<file path="src/rtl/gate_test_pkg.sv">
// Shared types and constants for the gate test sequencer.
package gate_test_pkg;

    localparam int VEC_W   = 3;
    localparam int NUM_VEC = 8;
    localparam int ERR_W   = 4;

    typedef enum logic [1:0] {
        IDLE  = 2'd0,
        DRIVE = 2'd1,
        CHECK = 2'd2,
        DONE  = 2'd3
    } state_t;

    // Expected response of an ideal 3-input AND gate for stimulus v = {x,y,z}.
    function automatic logic and3(input logic [VEC_W-1:0] v);
        return &v;
    endfunction

endpackage

</file>
<file path="src/rtl/gate_test_seq.sv">
// gate_test_seq: walks all eight {x,y,z} vectors into a 3-input AND gate,
// holds each for SETTLE cycles, samples r for one cycle and counts mismatches.
// Optional first-failure capture is enabled with GATE_TEST_SEQ_FAIL_CAPTURE_EN;
// without it fail_vec is tied to 0.
//
// Handshake: start is level-sampled only in IDLE (abort has priority there);
// busy is high in DRIVE/CHECK; done is a one-cycle pulse in DONE, during which
// pass and err_cnt already carry the final result of the pass.
module gate_test_seq
    import gate_test_pkg::*;
#(
    parameter int unsigned SETTLE = 2
) (
    input  logic             clk,
    input  logic             rst_n,
    input  logic             start,
    input  logic             abort,
    output logic             x,
    output logic             y,
    output logic             z,
    input  logic             r,
    output logic             busy,
    output logic             done,
    output logic             pass,
    output logic [ERR_W-1:0] err_cnt,
    output logic [VEC_W-1:0] fail_vec,
    output state_t           fsm_state
);

    localparam logic [3:0] SETTLE_LAST = 4'(SETTLE - 1);

    state_t             state, state_next;
    logic [VEC_W-1:0]   vec, vec_next;
    logic [3:0]         settle_cnt, settle_next;
    logic [ERR_W-1:0]   err_next;
    logic               pass_next;
    logic [VEC_W-1:0]   stim_next;
    logic               accept;
    logic               mismatch;
    logic               capture;

    // Next-state, datapath updates and decoded outputs.
    always_comb begin
        state_next  = state;
        vec_next    = vec;
        settle_next = settle_cnt;
        err_next    = err_cnt;
        pass_next   = pass;
        accept      = 1'b0;
        mismatch    = 1'b0;
        capture     = 1'b0;
        case (state)
            IDLE: begin
                if (start && !abort) begin
                    state_next  = DRIVE;
                    vec_next    = '0;
                    settle_next = '0;
                    err_next    = '0;
                    pass_next   = 1'b0;
                    accept      = 1'b1;
                end
            end
            DRIVE: begin
                if (abort) begin
                    state_next = IDLE;
                    pass_next  = 1'b0;
                end else if (settle_cnt == SETTLE_LAST) begin
                    state_next  = CHECK;
                    settle_next = '0;
                end else begin
                    settle_next = settle_cnt + 4'd1;
                end
            end
            CHECK: begin
                mismatch = (r != and3({x, y, z}));
                if (abort) begin
                    // Partial count is kept; the aborted sample is not scored.
                    state_next = IDLE;
                    pass_next  = 1'b0;
                end else begin
                    if (mismatch) begin
                        err_next = err_cnt + ERR_W'(1);
                        capture  = (err_cnt == '0);
                    end
                    if (vec == VEC_W'(NUM_VEC - 1)) begin
                        state_next = DONE;
                        pass_next  = (err_next == '0);
                    end else begin
                        state_next = DRIVE;
                        vec_next   = vec + VEC_W'(1);
                    end
                end
            end
            DONE: begin
                state_next = IDLE;
            end
            default: begin
                state_next = IDLE;
            end
        endcase
        // Stimulus follows the vector only while a pass is in progress.
        stim_next = ((state_next == DRIVE) || (state_next == CHECK)) ? vec_next : '0;
    end

    // State, vector, settle counter, result and stimulus registers.
    always_ff @(posedge clk or negedge rst_n) begin
        if (!rst_n) begin
            state      <= IDLE;
            vec        <= '0;
            settle_cnt <= '0;
            err_cnt    <= '0;
            pass       <= 1'b0;
            x          <= 1'b0;
            y          <= 1'b0;
            z          <= 1'b0;
        end else begin
            state      <= state_next;
            vec        <= vec_next;
            settle_cnt <= settle_next;
            err_cnt    <= err_next;
            pass       <= pass_next;
            x          <= stim_next[2];
            y          <= stim_next[1];
            z          <= stim_next[0];
        end
    end

`ifdef GATE_TEST_SEQ_FAIL_CAPTURE_EN
    logic [VEC_W-1:0] fail_q;

    // First-mismatch capture, cleared when a new pass is accepted.
    always_ff @(posedge clk or negedge rst_n) begin
        if (!rst_n) begin
            fail_q <= '0;
        end else if (accept) begin
            fail_q <= '0;
        end else if (capture) begin
            fail_q <= vec;
        end
    end

    assign fail_vec = fail_q;
`else
    logic unused_capture;
    assign unused_capture = capture ^ accept;
    assign fail_vec       = '0;
`endif

    assign busy      = (state == DRIVE) || (state == CHECK);
    assign done      = (state == DONE);
    assign fsm_state = state;

endmodule

</file>
<file path="config.mk">
export PLATFORM = ihp-sg13g2
export DESIGN_NAME = gate_test_seq
export DESIGN_NICKNAME = d
export VERILOG_FILES = /design/src/rtl/gate_test_pkg.sv /design/src/rtl/gate_test_seq.sv
export SDC_FILE = /design/constraint.sdc
export NUM_CORES = 1
export LEC_CHECK = 0
export BUFFER_PORTS_ARGS = -buffer_cell sg13g2_buf_2
export CAP_MARGIN = 5
export CORE_AREA = 20 20 83 86
export DETAILED_ROUTE_END_ITERATION = 6
export DIE_AREA = 0 0 103 106
export GPL_ROUTABILITY_DRIVEN = 0
export PLACE_DENSITY = 0.69
export SYNTH_ARGS = -nofsm -noshare
export SYNTH_HDL_FRONTEND = slang
export SYNTH_SLANG_ARGS = --single-unit
</file>
<file path="constraint.sdc">
create_clock -name clk -period 1.8 [get_ports clk]
set_input_delay 0.36 -clock clk [delete_from_list [all_inputs] [get_ports clk]]
set_output_delay 0.36 -clock clk [all_outputs]
set_load 0.005 [all_outputs]
</file>
==> out/summary.txt, run 1 <==
Status: finished clean
#FFs+latches synth: 17
Port Buf Inserts: 16
Pwr Density: 433 nW/µm²
Clk buf depth: 2
Commonest non-fill, non-tap cells in the layout: buf_2 (21), dfrbpq_1 (17), o21ai_1 (13)
RSZ-0062 raised after global routing: false
Chip Width: 103 µm
TritonCTS buffer count: 5
Worst Path Max Fanout: 8
Via Count: 845
Overall power: 0.842 mW
Post-Synthesis Cell Area: 1820 µm²
Post-synthesis xor/xnor area fraction: 3.98%
Max frequency: 814 MHz
Tcrit/Tclk final: 68.2%
Worst-skew pair later-pin latency: 0.20 ns
Total Routing Usage GR: 4.53%
Rows: 16
Max Cap Viol: 0
WS Path Type: reg2out
Root Driver: buf_2
Drt wl/cell: 22.6 µm
Min Clock Period, post-route: 1.23 ns
Vias in the first global route: 834
Synth unique cells: 27
Antenna violations before repair: 0
R2R depth: 5
Clock Sinks: 17
CORE AREA: 3770 µm²
Initial DRC Count: 70
Setup-failing EPs final: 0
Max-slew violation count: 0
Post-synthesis simple-gate area fraction: 26.1%
Post-cts sizing count: 0
Synth warn: 1
Hold_buf cts: 0
Vias/cell: 6.04
Crit start category: flip-flop
Metal3 wire length: 1500 µm
CTS tree: built
Hold Path Depth: 2
Post-CTS Setup Inserts: 0
TNS Setup: 0 ns
I/O pins: 20
Compound-cell area share of the yosys netlist: 12.2%
Die area: 10900 µm²
Residual DRC count: 0
First-pass GRT wire length: 5150 µm
Area growth syn-to-layout: 6.67%
Share of layout cells above drive strength 1: 19.3%
Clock-pin slew on the worst setup and hold paths: 0.06 ns
Largest net degree at the start of global routing: 9
Final Hold Vio Count: 0
Well Taps: 0
DR WL Metal4: 74 µm
Worst Max-Slew Pin Slew: 0.377 ns
Final nets: 144
Cells after Synth: 115
Drt pass-1 iters: 4
ANT nets after route: 0
Hold crit path type: reg2reg
Sequential fraction of the synthesis area: 45.7%
Leak: 120 nW
Drt total wl: 3170 µm
Crit path capture type: primary output
Layout Skew: 0.00610 ns
Htree depth: 2
HPWL Detailed: 2440 µm
Metal2 wire length: 1590 µm
Commonest non-fill, non-tap cell in the layout: buf_2
Worst EP required: 1.44 ns
Antenna cells: 0
Max-fanout violation count: 0
Synthesized area per cell: 15.9 µm²
Chip Height: 106 µm
Mux contribution to synthesized area: 0.995%
Critical path arrival: 0.87 ns
Largest family of logic cells by synthesized area: simple AND/OR/NAND/NOR gates
Overflow after GRT: 0
Relative slew slack: 85.0%
Worst VDD drop: 2.36 mV
Initial Util: 48.3%
final timing paths:
path	from	end	slack [ns]
max reg2reg	fsm_state[1]	err_cnt[3]	0.66
min reg2reg	settle_cnt[1]	settle_cnt[1]	0.32
min	settle_cnt[1]	settle_cnt[1]	0.32
min in group asynchronous	rst_n	vec[2]	0.36
max in group asynchronous	rst_n	y	1.16
max	fsm_state[0]	done	0.57
flip-flops by register name, summed over array words and instances (netlist names):
signal / count
z: 1
pass: 1
x: 1
settle_cnt: 4
err_cnt: 4
fsm_state: 2
y: 1
vec: 3
cells by family (layout without fill, tap and decap cells):
logic type | count (synthesis) | in the layout
compound gates | 24 | 24
buf+inv | 16 | 39
other cells | 1 | 3
flops | 17 | 17
mux | 1 | 1
xor+xnor | 5 | 5
simple gates | 51 | 51
per-layer routing:
layer   share of wire [%]  GRT usage (%)  up-vias
Metal1                  -              -      451
Metal2                 50           11.3      379
Metal3                 47           7.31       15
Metal4                2.3         0.0920        0
Metal5                  0              0        -
cells in the mapped netlist:
cell	instances	area [µm²]
inv_2	2	14.5
or4_1	2	29.0
o21ai_1	13	118
nor4_1	1	10.9
inv_1	8	43.5
tielo	1	7.26
xnor2_1	3	43.5
xor2_1	2	29.0
and3_1	1	12.7
nand2b_1	4	36.3
nand2_2	1	10.9
nor2b_2	2	25.4
nor3_1	5	45.4
mux2_1	1	18.1
buf_16	2	90.7
buf_1	3	21.8
nand3_1	11	99.8
buf_8	1	23.6
nand4_1	3	32.7
and2_1	3	27.2
nand2_1	9	65.3
nor2_2	1	10.9
dfrbpq_1	17	833
nor2_1	6	43.5
or3_1	2	25.4
a21oi_1	8	72.6
a22oi_1	3	32.5
area by class of cell:
class	instances	area, µm²
flip-flops and latches	17	833
clock inverters	3	16.3
inverters	10	58.1
repair buffers	21	181
tie cells	3	21.8
fillers	230	1830
clock buffers	5	45.4
multi-input cells	81	789
critical path: stages (launching register included):
cell,delay (ns)
dfrbpq_1,0.23
buf_1,0.20
inv_2,0.09
nor2_1,0.07
buf_2,0.09
where the power goes:
part | switching [mW] | internal, mW | total (mW)
clock | 0.0897 | 0.0601 | 0.150
sequential | 0.0207 | 0.555 | 0.576
combinational | 0.0664 | 0.0503 | 0.117
total | 0.177 | 0.665 | 0.842
through the flow:
step	utilization, %	hold WS, ns	cell area [µm²]	std cells	setup slack, ns
after floorplan	-	0.280	1840	117	0.804
after global placement	49.9	0.302	1880	132	0.610
after detailed placement	49.9	0.315	1880	132	0.602
after CTS	51.5	0.328	1950	140	0.585
after global routing	51.5	0.347	1950	140	0.508
final	51.5	0.318	1950	140	0.572
(Power assumes the default switching activity.)
==> inputs of run 2 (changes only) <==
==> constraint.sdc (replaced) <==
create_clock -name clk -period 1.15 [get_ports clk]
set_input_delay 0.23 -clock clk [delete_from_list [all_inputs] [get_ports clk]]
set_output_delay 0.23 -clock clk [all_outputs]
set_load 0.005 [all_outputs]
==> run 2 against run 1 <==
First-iteration DRC count decreased by 33%; sequential share of layout area shrank 0.16 points; final cell count up 0.71%; largest cell class unchanged; highest routed layer is now Metal5; non-clock buffer count increased by 1; core utilization rose by 0.19 points.
==> out/summary.txt, run 2 (synthesis gave the netlist of run 1 again) <==
Rows: 16
TNS Setup: 0 ns
Critical path arrival: 0.81 ns
Share of layout cells above drive strength 1: 19.1%
Clock Sinks: 17
Hold crit path type: in2async
Crit path capture type: primary output
Overflow after GRT: 0
Leak: 119 nW
Final nets: 145
Crit start category: flip-flop
Relative slew slack: 88.8%
Crit-path slowest cell: dfrbpq_1
Drt pass-1 iters: 4
Layout Skew: 0.0102 ns
HPWL Detailed: 2550 µm
Max-slew violation count: 0
Post-cts sizing count: 0
First-pass GRT wire length: 5090 µm
RSZ-0062 raised after global routing: false
CORE AREA: 3770 µm²
Clock-pin slew on the worst setup and hold paths: 0.05 ns
Largest net degree at the start of global routing: 9
Antenna cells: 0
Placed cells: 133
TritonCTS buffer count: 5
Worst VDD drop: 3.48 mV
Max Cap Viol: 0
Worst hold slack: 0.232 ns
Crit-path cells: buf_1, inv_1, nor2_1, buf_2
Final Hold Vio Count: 0
Worst-skew pair later-pin latency: 0.19 ns
R2R depth: 5
Tcrit/Tclk final: 90.1%
Multi-input logic area: 789 µm²
Delay of the slowest critical-path stage: 0.26 ns
CTS tree: built
I/O pins: 20
Root Driver: buf_2
WS Path Type: reg2out
Placed cell areas: 1890 µm²
Drt wl/cell: 22.5 µm
Worst EP required: 0.92 ns
Die area: 10900 µm²
Largest regs: err_cnt: 4 flops, settle_cnt: 4 flops, vec: 3 flops
Status: finished clean
Min Clock Period, post-route: 1.04 ns
Initial Util: 48.3%
Worst Max-Slew Pin Slew: 0.280 ns
Antenna violations before repair: 0
Via Count: 858
Port Buf Inserts: 16
Vias/cell: 6.09
ANT nets after route: 0
Commonest non-fill, non-tap cell in the layout: buf_2
Vias in the first global route: 794
Residual DRC count: 0
Reg area: 833 µm²
Drt total wl: 3170 µm
Post-Layout Cell Count: 141
Clk buf depth: 2
Post-route cell area: 1950 µm²
# fillers: 230
Total Routing Usage GR: 4.47%
Chip Width: 103 µm
Setup-failing EPs final: 0
Initial DRC Count: 47
Commonest non-fill, non-tap cells in the layout: buf_2 (21), dfrbpq_1 (17), o21ai_1 (13)
Htree depth: 2
Well Taps: 0
Hold_buf cts: 0
Max-fanout violation count: 0
Area growth syn-to-layout: 7.06%
Overall power: 1.31 mW
Pwr Density: 672 nW/µm²
Chip Height: 106 µm
Max frequency: 965 MHz
Worst Path Max Fanout: 7
Post-CTS Setup Inserts: 0
-- run 2: cell types whose count changed in the layout (fill, tap and decap cells not counted) --
cell / delta
buf_1: +1
-- run 2: worst max-delay path: cells and delay by family, from the launching register on --
kind | cells | cell delay (ns)
and+or+nand+nor | 1 | 0.07
buffers and inverters | 3 | 0.30
DFF | 1 | 0.26
-- run 2: worst paths after layout --
kind / from / to / slack [ns]
setup / recovery: fsm_state[1] / done / 0.11
hold / removal: rst_n / vec[0] / 0.23
setup reg to reg: fsm_state[1] / err_cnt[3] / 0.14
hold reg to reg: settle_cnt[0] / settle_cnt[0] / 0.34
max in group asynchronous: rst_n / err_cnt[2] / 0.65
min in group clk: start / fsm_state[0] / 0.31
-- run 2: metal layers --
metal   global-route usage [%]  up-vias  share of wire, %  routed length [µm]
Metal1                       -      454                 -                   -
Metal2                    12.0      373                52                1650
Metal3                    6.62       28                44                1410
Metal4                   0.138        3               2.9                  92
Metal5                       0        -              0.60                  19
-- run 2: power breakdown --
group | internal (mW) | switching [mW]
logic | 0.0792 | 0.105
clock network | 0.0939 | 0.128
registers | 0.869 | 0.0364
-- run 2: metrics by stage --
step,utilization [%],setup slack [ns]
after floorplan,-,0.240
after global placement,50.1,0.138
after detailed placement,50.1,0.127
after CTS,51.7,0.0877
after global routing,51.7,0.0136
final,51.7,0.114
-- run 2: final cells by class --
class	count	share of cell area, %
clock inverter	3	0.836
sequential	17	42.7
tie	3	1.12
multi-input combinational	81	40.4
inverter	10	2.97
timing repair buffer	22	9.67
clock buffer	5	2.32
==> inputs of run 3 (changes only) <==
--- a/config.mk
+++ b/config.mk
@@ -11,7 +11,7 @@
 export DETAILED_ROUTE_END_ITERATION = 6
 export DIE_AREA = 0 0 103 106
 export GPL_ROUTABILITY_DRIVEN = 0
-export PLACE_DENSITY = 0.69
+export PLACE_DENSITY_LB_ADDON = 0.2
 export SYNTH_ARGS = -nofsm -noshare
 export SYNTH_HDL_FRONTEND = slang
 export SYNTH_SLANG_ARGS = --single-unit
==> run 3 against run 2 <==
Register-to-register slack improved by 0.03 ns; first-iteration DRC count rose by 66%; clock power rose by 3%; worst hold slack got worse by 0.022 ns; critical endpoint is now busy; sequential cell count did not move; clock skew fell by 0.0068 ns; combinational power barely moved; core utilization rose by 0.34 points; sequential power barely moved; die area did not move.
==> out/summary.txt, run 3 (synthesis gave the netlist of run 1 again) <==
Rows: 16
Largest net degree at the start of global routing: 9
Max frequency: 987 MHz
Port Buf Inserts: 16
Antenna violations before repair: 0
Critical Path Start: fsm_state[1]
Vias in the first global route: 902
Initial DRC Count: 78
Chip Width: 103 µm
Status: finished clean
Drt pass-1 iters: 4
Min Clock Period, post-route: 1.01 ns
Worst EP required: 0.92 ns
Crit start category: flip-flop
WS Path Type: reg2out
Worst-skew pair later-pin latency: 0.19 ns
Max-slew violation count: 0
Worst Path Max Fanout: 8
Final nets: 146
# fillers: 229
Tcrit/Tclk final: 88.1%
Post-CTS Setup Inserts: 0
Final Hold Vio Count: 0
RSZ-0062 raised after global routing: false
Htree depth: 2
Worst Max-Slew Pin Slew: 0.232 ns
Overflow after GRT: 0
Relative slew slack: 90.8%
Commonest non-fill, non-tap cell in the layout: buf_2
Crit path top cell by count: buf_2
Area growth syn-to-layout: 7.76%
Crit-path slowest cell: dfrbpq_1
Clock-pin slew on the worst setup and hold paths: 0.05 ns
CTS tree: built
Worst hold slack: 0.210 ns
Reg area: 833 µm²
Die area: 10900 µm²
Commonest non-fill, non-tap cells in the layout: buf_2 (22), dfrbpq_1 (17), o21ai_1 (13)
HPWL Detailed: 2570 µm
Layout Skew: 0.00341 ns
Root Driver: buf_2
Setup-failing EPs final: 0
Worst reg2reg path endpoint: err_cnt[2]
Hold crit path type: in2async
Via Count: 847
Largest regs: err_cnt: 4 flops, settle_cnt: 4 flops, vec: 3 flops
Drt total wl: 3260 µm
Multi-input logic area: 793 µm²
Max Cap Viol: 0
Clk buf depth: 2
Final setup margin: 0.137 ns
R2R depth: 5
Max-fanout violation count: 0
Well Taps: 0
I/O pins: 20
Drt wl/cell: 23.0 µm
CORE AREA: 3770 µm²
Clock Sinks: 17
Crit path capture type: primary output
Worst setup path end: busy
R2R Setup Slk: 0.17 ns
Crit-path cells: buf_2, xor2_1, buf_2
Residual DRC count: 0
Post-cts sizing count: 0
R2R Path Start: x
Antenna cells: 0
Post-place setup slack: 0.120 ns
Pwr Density: 670 nW/µm²
Worst VDD drop: 3.52 mV
Leak: 119 nW
First-pass GRT wire length: 5350 µm
Chip Height: 106 µm
Initial Util: 48.3%
Delay of the slowest critical-path stage: 0.20 ns
Share of layout cells above drive strength 1: 20.4%
Hold_buf cts: 0
Total Routing Usage GR: 4.68%
Vias/cell: 5.96
TritonCTS buffer count: 5
ANT nets after route: 0
Critical path arrival: 0.78 ns
TNS Setup: 0 ns
## run 3: layout make-up
type,count,share of cell area [%]
clock buffer,5,2.31
clock inverter,3,0.831
inverter,10,2.95
multi-input combinational,81,40.4
sequential,17,42.4
tie,3,1.11
timing repair buffer,23,10.1
## run 3: worst max-delay path, delay by kind of cell, from the launching register on
kind,cells,cell delay [ns]
XOR/XNOR,1,0.16
buffers and inverters,2,0.24
flip-flops,1,0.20
## run 3: routing by layer
layer	vias to the layer above	wire length, µm	track usage [%]
Metal5	-	0	0
Metal4	0	82	0
Metal3	12	1590	7.80
Metal2	378	1590	11.4
Metal1	457	-	-
## run 3: how the worst min path moves through the flow
stage	start	endpoint	slack (ns)	depth (start not counted)
finish	rst_n	vec[0]	0.21	1
global route	rst_n	vec[0]	0.18	1
CTS	rst_n	vec[0]	0.20	1
detailed placement	settle_cnt[1]	settle_cnt[1]	0.31	2
global placement	settle_cnt[1]	settle_cnt[1]	0.31	2
floorplan	settle_cnt[1]	settle_cnt[1]	0.28	2
## run 3: metrics by stage
step           power [mW]  util [%]  std cells  area, µm²
2_1_floorplan        1.06         -        117       1840
3_3_place_gp         1.09      50.3        134       1900
3_5_place_dp         1.10      50.3        134       1900
4_1_cts              1.33      51.9        142       1960
5_1_grt              1.38      52.1        142       1970
6_report             1.32      52.1        142       1970
## run 3: power breakdown
part | internal (mW) | switching (mW) | total (mW)
Clock | 0.0940 | 0.134 | 0.228
Combinational | 0.0806 | 0.105 | 0.186
Sequential | 0.869 | 0.0347 | 0.904
Total | 1.04 | 0.274 | 1.32
